$ cat config.mk
export PLATFORM = ihp-sg13g2
export DESIGN_NAME = hello_scroller
export DESIGN_NICKNAME = d
export VERILOG_FILES = /design/src/rtl/hello_scroller.sv
export SDC_FILE = /design/constraint.sdc
export NUM_CORES = 1
export LEC_CHECK = 0
export ABC_AREA = 1
export BUFFER_PORTS_ARGS = -buffer_cell sg13g2_buf_2
export CORE_MARGIN = 22
export CORE_UTILIZATION = 63
export CTS_BUF_LIST = sg13g2_buf_4
export DETAILED_ROUTE_END_ITERATION = 8
export PLACE_DENSITY = 0.94
export REMOVE_ABC_BUFFERS = 1
export SLEW_MARGIN = 20
export SYNTH_ARGS = -nofsm -noshare
export SYNTH_HDL_FRONTEND = slang
export SYNTH_SLANG_ARGS = --single-unit
$ cat constraint.sdc
create_clock -name clk_i -period 2.8 [get_ports clk_i]
set_input_delay 0.14 -clock clk_i [delete_from_list [all_inputs] [get_ports clk_i]]
set_output_delay 0.14 -clock clk_i [all_outputs]
set_load 0.01 [all_outputs]
$ cat src/rtl/hello_scroller.sv
// hello_scroller: scrolls "HELLO   " across eight 3-bit-code 7-segment decoders.
// Optional macro SCROLL_DIR_EN adds a dir_i port selecting right-rotation.
module hello_scroller #(
   parameter int         TICK_DIV   = 50000000,
   parameter logic [2:0] BLANK_CODE = 3'b111
) (
   input  logic        clk_i,
   input  logic        rst_i,
   input  logic        run_i,
   input  logic        load_i,
`ifdef SCROLL_DIR_EN
   input  logic        dir_i,
`endif
   output logic [23:0] chars_o,
   output logic        tick_o,
   output logic [2:0]  phase_o
);
   localparam int CW = (TICK_DIV > 1) ? $clog2(TICK_DIV) : 1;
   localparam logic [CW-1:0] CNT_MAX = CW'(TICK_DIV - 1);
   localparam logic [23:0] INIT = {3'b000, 3'b001, 3'b010, 3'b010, 3'b011,
                                   BLANK_CODE, BLANK_CODE, BLANK_CODE};
   logic [CW-1:0] cnt_q, cnt_d;
   logic [23:0]   chars_q, chars_d;
   logic [2:0]    phase_q, phase_d;
   logic          tick_q, step, dir;
`ifdef SCROLL_DIR_EN
   assign dir = dir_i;
`else
   assign dir = 1'b0;
`endif
   // Left rotation moves the leftmost character (HEX7) into HEX0.
   always_comb begin
      step    = run_i && (cnt_q == CNT_MAX);
      cnt_d   = !run_i ? cnt_q : step ? '0 : cnt_q + CW'(1);
      chars_d = !step ? chars_q : dir ? {chars_q[2:0], chars_q[23:3]}
                                      : {chars_q[20:0], chars_q[23:21]};
      phase_d = !step ? phase_q : dir ? phase_q - 3'd1 : phase_q + 3'd1;
   end
   always_ff @(posedge clk_i) begin
      if (rst_i || load_i) begin
         cnt_q   <= '0;
         chars_q <= INIT;
         phase_q <= 3'd0;
         tick_q  <= 1'b0;
      end else begin
         cnt_q   <= cnt_d;
         chars_q <= chars_d;
         phase_q <= phase_d;
         tick_q  <= step;
      end
   end
   assign chars_o = chars_q;
   assign tick_o  = tick_q;
   assign phase_o = phase_q;
endmodule

# Yosys cells after proc, flatten, opt, wreduce, memory -nomap -nowiden
# Cells that the tools add are included.
[classes] n_mux=1 n_eq_ne=1 n_reduce_logical=2 add_sub_neg=2
[ops] op="26-bit by 1-bit adder with 26-bit output, second input constant" count=1
[ops] op="26-bit == test, second input constant" count=1
[ops] op="26-bit 2-to-1 mux" count=1
[ops] op="3-bit by 1-bit adder with 3-bit output, second input constant" count=1
[ops] op="1-bit logical AND" count=1
[ops] op="1-bit logical OR" count=1
[word_totals] reg_bits=54

# Depth between registers and ports, before layout
# Gate-level depths: netlist of the first run.
[logic_depth] depth_word=3 depth_mapped=10

# Worst setup path after synthesis of the first run
# No wires, ideal clock.
[synth_timing] kind="reg2reg" startpoint="register cnt_q[1]" endpoint="register cnt_q[22]" path_stages_with_launch=10 setup_time_ns=0.120 slack_ns=1.636 arrival_ns=1.044 required_time_ns=2.680 period_less_slack_ns=1.164 n_path_buf=0 path_cell_list="dfrbpq_1 -> nand2_2 -> nor2b_2 -> nand2_2 -> nor3_2 -> nand4_1 -> nor3_2 -> nand2_1 -> nand2b_1 -> nor2b_2"
[synth_between] elab_chain_len=3 word_cells_on_any_way=4
[synth_lines] item="start: declaration" line_no="22" rtl="logic [CW-1:0] cnt_q, cnt_d;"
[synth_lines] item="start signal: assignment" line_no="46" rtl="cnt_q <= cnt_d;"
[synth_lines] item="parallel branches: the longest is 2 deep, another holds 26-bit by 1-bit adder with 26-bit output"
[synth_lines] item="26-bit 2-to-1 mux *" line_no="34" rtl="cnt_d = !run_i ? cnt_q : step ? '0 : cnt_q + CW'(1);"
# Every way passes the cells marked *.
# A chain may end at the register's enable or synchronous reset.

# Worst setup path in the final report of the first run
[layout_timing] startpoint="register cnt_q[17]" endpoint="register chars_q[20], in the netlist chars_o[20]"
[layout_between] elab_chain_len=2
[layout_lines] item="26-bit == test" line_no="33" rtl="step = run_i && (cnt_q == CNT_MAX);"
[layout_lines] item="1-bit logical AND" line_no="33"
[layout_lines] item="end signal: assignment" line_no="47" rtl="chars_q <= chars_d;"
[layout_lines] item="end: declaration" line_no="23" rtl="logic [23:0] chars_q, chars_d;"
# No other way between the ends.

==> metrics.cfg, run 1 <==
[status]
outcome=completed

[place]
numPortBuffers=31
post_dp_cell_area_sq_um=5247
pre_cts_ws_ns=1.143
dp_hpwl_microns=6587
gp_congestion=0.4952

[drt]
ant_nets=0
via_per_inst=5.455
drt-pass1-iter-count=4
drc=0
routed-wl-metal3_microns=3139
wirelength_microns=8225
wl_per_cell_microns=21.36
first_iter_violations=123
routed-wl-metal4_microns=477
via_count=2100
metal2Wirelength_microns=4580

[clock_network]
cts_root_buf=buf_4
clock_path_buffers=2
postCtsSetupBuffers=0
cts-hold-fix-buffers=0
clk_pin_slew_worst_paths_ns=0.05
cts-resized-gates=0
htreeDepth=3
clkSinkCount=54
cts_inserted_buffers=9
clkLatencyLatePin_ns=0.23
cts_tree=done

[worst_hold_path]
min_path_cells=2
hold_path_class=in -> reg

[critical_path]
crit_path_end_kind=register
cp.required_ns=2.90
reg2reg_depth=11
critPathMaxFanout=8
crit_type=reg -> reg
cp_top_family=buffers and inverters
critical_path_buf_inv_count=4
crit_chain=inv_1 -> nor4_1 -> nand2_1 -> nor2_1 -> nand2_1 -> nor2_2 -> buf_1 -> buf_1 -> buf_1 -> o21ai_1 -> a21oi_1
cp.arrival_ns=1.85
slowest_stage=dfrbpq_1
cp.depth=11
crit_path_frequent_cell=buf_1
setup.worst_path.start_class=register
slowest_delay_ns=0.23

[logic_synthesis]
yosys_register_bits=54
postSynthAreaPerCell_sq_um=15.89
ys_top_cells_by_area=dfrbpq_1 (58%), a21oi_1 (5.8%), o21ai_1 (5.4%), inv_1 (5.3%), nor2_1 (5.3%)
yosys-top-cells-count=dfrbpq_1 (54), inv_1 (44), nor2_1 (33), a21oi_1 (29), o21ai_1 (27)
synthCells=287
ys_seq_area_share_pct=58.00
synth.distinct_cells=24
synth_area_leader_cell=dfrbpq_1
syn-cell-area_sq_um=4561
synth_top_area_share_pct=58.00
synth.most_common_cell=dfrbpq_1
yosysWarnings=1
synth-main-ff-cell=dfrbpq_1

[sta]
clock_skew_ns=0.006714
worst_slack_ns=1.054
drv_slew=0
tightest_slew_ns=0.4026
fmax_mhz=572.8
fin_tns_setup_ns=0
fanout_violations=0
fin_crit_ns=1.746
slew_headroom_pct=83.94
setup_viol=0
hold_viol=0
min_period_over_period_pct=62.35
rsz0062_at_grt=false

[floorplan]
num_rows=22
nWellTaps=0
initial_utilization_pct=64.56
floorplan.die.width_microns=129.1
die_h_microns=129.1
core_sq_um=7065
io_pins=32
dieArea_sq_um=16660

[global_routing]
grt_pass1_vias=2115
grt_use_total_pct=7.428
grt_pass1_wl_microns=13590
antenna_found_initial=0
grt_max_degree=9
overflow=0

[pwr]
power_density_nw_per_um2=243.6
irDropWorstVdd_v=0.002699
p_leak_uw=0.1317

[cells_and_area]
num-fill-cells=303
drive_above_1_share_pct=13.51
fin_nets=389
seqCellArea_sq_um=2645
stdcell_area_sq_um=5389
multiInputGateArea_sq_um=1609
syn_to_final_growth_pct=18.14
n_antenna_cell=0

[job]
max-cap-violations=0

## per-stage QoR
step	util (%)	hold slack, ns	instances	total power [uW]
2_1_floorplan	-	0.2163	333	1042
3_3_place_gp	74.27	0.2821	374	1050
3_5_place_dp	74.27	0.2955	374	1051
4_1_cts	76.27	0.1006	385	1319
5_1_grt	76.27	0.09921	385	1346
6_report	76.27	0.1115	385	1313
## layer usage
| metal | global-route usage [%] | vias up | share of wire, % |
|---|---|---|---|
| Metal5 | 0 | - | 0.33 |
| Metal2 | 21.58 | 909 | 56 |
| Metal4 | 0.05824 | 2 | 5.8 |
| Metal1 | - | 1120 | - |
| Metal3 | 9.658 | 69 | 38 |
## placed cells by master, fill, tap and decap left out
cell type	synthesis	final
dfrbpq_1	54	54
tiehi	1	54
inv_1	44	46
nor2_1	33	33
buf_2	1	31
a21oi_1	29	29
o21ai_1	27	27
nand2_1	26	26
nor3_1	21	21
buf_1	6	10
buf_4	0	9
nand3_1	7	7
nand4_1	6	6
nor4_1	4	4
nor2b_1	4	4
a21o_1	4	4
nor2_2	3	3
nand2_2	3	3
nor3_2	3	3
nand2b_1	3	3
nor2b_2	2	2
and2_1	2	2
xnor2_1	2	2
inv_2	1	1
or2_1	1	1
## cells by family (layout without fill, tap and decap cells)
group	Yosys count	after routing	share of synthesized area, %
xor gates and xnor gates	2	2	0.6364
buffers and inverters	52	97	6.563
other	1	54	0.1591
AOI/OAI and AO/OA	60	60	12.25
DFF	54	54	58.00
and+or+nand+nor	118	118	22.39
## final timing paths
path / slack (ns) / end / start
hold / removal: 0.11 / cnt_q[14] / run_i
hold reg to reg: 0.31 / chars_o[14] / chars_o[11]
setup / recovery: 1.05 / chars_o[20] / cnt_q[17]
setup reg to reg: 1.05 / chars_o[20] / cnt_q[17]
## cell type report
cell class                      count  area share, %
Sequential cell                    54          49.09
Multi-Input combinational cell    180          29.87
Tie cell                           54          7.273
Timing Repair Buffer               41          6.566
Inverter                           45          4.579
Clock buffer                        9          2.424
Clock inverter                      2         0.2020
## worst reg2reg max path, stage by stage (launching register included)
cell and delay, ns:
dfrbpq_1 0.23, inv_1 0.09, nor4_1 0.16, nand2_1 0.08, nor2_1 0.06, nand2_1 0.08, nor2_2 0.17, buf_1 0.21
buf_1 0.17, buf_1 0.19, o21ai_1 0.11, a21oi_1 0.07
## state kept, by name (all words and copies together), names as in the netlist
| name | flops |
|---|---|
| chars_o | 24 |
| cnt_q | 26 |
| phase_o | 3 |
| tick_o | 1 |
## power breakdown
group | total (uW) | internal (uW) | switching (uW)
clock | 274 | 121 | 153
combinational | 26.9 | 4.89 | 22.0
sequential | 1010 | 1010 | 0.605
total | 1310 | 1140 | 176
Note: power is estimated with default switching activity, not from simulation.
==> run 2, diff against run 1 <==
Settings changed: CORE_UTILIZATION 63 to 53, PLACE_DENSITY 0.94 to 0.85.
Clock period 2.8 ns to 1.5 ns, I/O delays scaled along.
==> metrics.cfg, run 2 (synthesis results as in run 1) <==
[status]
outcome=completed

[critical_path]
crit_type=reg -> reg
crit_path_end_kind=register
crit_path_start=cnt_q[4]
reg2reg_from=cnt_q[4]
setup.worst_path.start_class=register
slowest_stage=dfrbpq_1
slowest_delay_ns=0.22  ; about the same
crit_path_frequent_cell=nand2_2
cp.arrival_ns=1.48  ; -0.37 ns
crit_chain=nand2_2 -> nor2_2 -> nand2_2 -> nor3_2 -> nand3_1 -> nor2_1 -> nand2_1 -> o21ai_1 -> a21oi_1
critPathMaxFanout=5  ; -3
cp.required_ns=1.62  ; -1.28 ns

[sta]
fmax_mhz=738.1  ; +29%
rsz0062_at_grt=false
setup_viol=0  ; unchanged
hold_viol=0  ; unchanged
fin_crit_ns=1.355  ; -0.3909 ns
drv_slew=0  ; unchanged
clock_skew_ns=0.006540  ; -0.0001734 ns
min_period_over_period_pct=90.33  ; +28 points
fanout_violations=0  ; unchanged
slew_headroom_pct=89.61  ; +5.7 points
fin_tns_setup_ns=0  ; unchanged
tightest_slew_ns=0.2605  ; -0.1422 ns

[pwr]
seq_power_share_pct=76.9  ; -0.2 points
p_leak_uw=0.2068  ; +57%
comb_power_share_pct=2.0  ; about the same
irDropWorstVdd_v=0.006766  ; +150%
power.switching_uw=335.1  ; +91%
p_sw_share_pct=13.64  ; +0.25 points
power_density_nw_per_um2=452.5  ; +86%
power_uw=2457  ; +87%
p_clk_share_pct=21.2  ; +0.3 points
p_int_uw=2121  ; +87%

[global_routing]
antenna_found_initial=0  ; unchanged
grt_use_total_pct=6.210  ; -1.2 points
grt_pass1_wl_microns=12780  ; -5.9%
overflow=0  ; unchanged
grt_max_degree=9  ; unchanged
grt_pass1_vias=2163  ; +2.3%

[worst_hold_path]
min_from=run_i
hold_path_class=in -> reg

[clock_network]
clock_path_buffers=2  ; unchanged
htreeDepth=3  ; unchanged
cts_tree=done
clkSinkCount=54  ; unchanged
postCtsSetupBuffers=0  ; unchanged
clk_pin_slew_worst_paths_ns=0.05  ; about the same
cts-hold-fix-buffers=0  ; unchanged
clkLatencyLatePin_ns=0.24  ; about the same
cts_root_buf=buf_4
cts_inserted_buffers=9  ; unchanged
cts-resized-gates=0  ; unchanged

[cells_and_area]
final_cells=390  ; +1.3%
drive_above_1_share_pct=13.85  ; +0.34 points
n_antenna_cell=0  ; unchanged
fin_util_pct=64.59  ; -12 points
largest_register_ffs=26  ; unchanged
regMostFlops=cnt_q
fin_nets=394  ; +1.3%
layout_common_cells=dfrbpq_1 (54), tiehi (54), inv_1 (46)
syn_to_final_growth_pct=19.01

[floorplan]
die_h_microns=136.8  ; +5.9%
num_rows=24  ; +9.1%
core_sq_um=8404  ; +19%
io_pins=32  ; unchanged
dieArea_sq_um=18710  ; +12%
initial_utilization_pct=54.27  ; -10 points
nWellTaps=0  ; unchanged
floorplan.die.width_microns=136.8  ; +5.9%

[place]
dp_cells=379  ; +1.3%
gp_congestion=0.5089  ; +2.8%
numPortBuffers=31  ; unchanged
dp_hpwl_microns=6203  ; -5.8%

[drt]
wirelength_microns=7768  ; -5.6%
drc=0  ; unchanged
drt-pass1-iter-count=4  ; unchanged
ant_nets=0  ; unchanged
via_per_inst=5.372  ; -1.5%
via_count=2095  ; -0.24%
wl_per_cell_microns=19.92  ; -6.8%
first_iter_violations=156  ; +27%

[job]
max-cap-violations=0  ; unchanged

[run 2: final timing paths]
check,end,cells past startpoint,slack (ns)
hold reg to reg,chars_o[12],2,0.31
setup reg to reg,cnt_q[21],9,0.15
setup / recovery,cnt_q[21],9,0.15
hold / removal,cnt_q[14],2,0.04
[run 2: worst max-delay path: cells and delay by family, from the launching register on]
kind / cells / cell delay, ns
AO/OA/AOI/OAI: 2 / 0.18
flip-flops: 1 / 0.22
AND/OR/NAND/NOR: 7 / 0.86
[run 2: metrics by stage]
| step | hold slack (ns) | worst slack, ns | instance area (sq um) |
|---|---|---|---|
| 6_report | 0.03950 | 0.1451 | 5429 |
| 5_1_grt | 0.03666 | 0.01462 | 5429 |
| 4_1_cts | 0.03189 | 0.1637 | 5429 |
| 3_5_place_dp | 0.2913 | 0.1800 | 5287 |
| 3_3_place_gp | 0.2811 | 0.2363 | 5287 |
| 2_1_floorplan | 0.1513 | 0.07578 | 4893 |
[run 2: layout make-up]
class | instances | area, sq um
fillers | 430 | 2976
flip-flops and latches | 54 | 2645
multi-input cells | 180 | 1609
repair buffers | 46 | 393.7
tie cells | 54 | 391.9
inverters | 45 | 246.8
clock buffers | 9 | 130.6
clock inverters | 2 | 10.89
[run 2: routing by layer]
layer | vias to the layer above | GRT usage, % | wire [microns]
Metal1 | 1138 | - | -
Metal2 | 915 | 16.73 | 4263
Metal3 | 39 | 9.091 | 3325
Metal4 | 3 | 0 | 156
Metal5 | - | 0 | 23
[run 2: power by group through the flow]
stage / clock, uW / sequential (uW) / combinational, uW
after floorplan: 0 / 1910 / 31.7
after global placement: 0 / 1910 / 45.5
after detailed placement: 0 / 1910 / 46.2
after CTS: 537 / 1890 / 46.1
after global routing: 583 / 1880 / 56.5
final: 520 / 1890 / 48.6
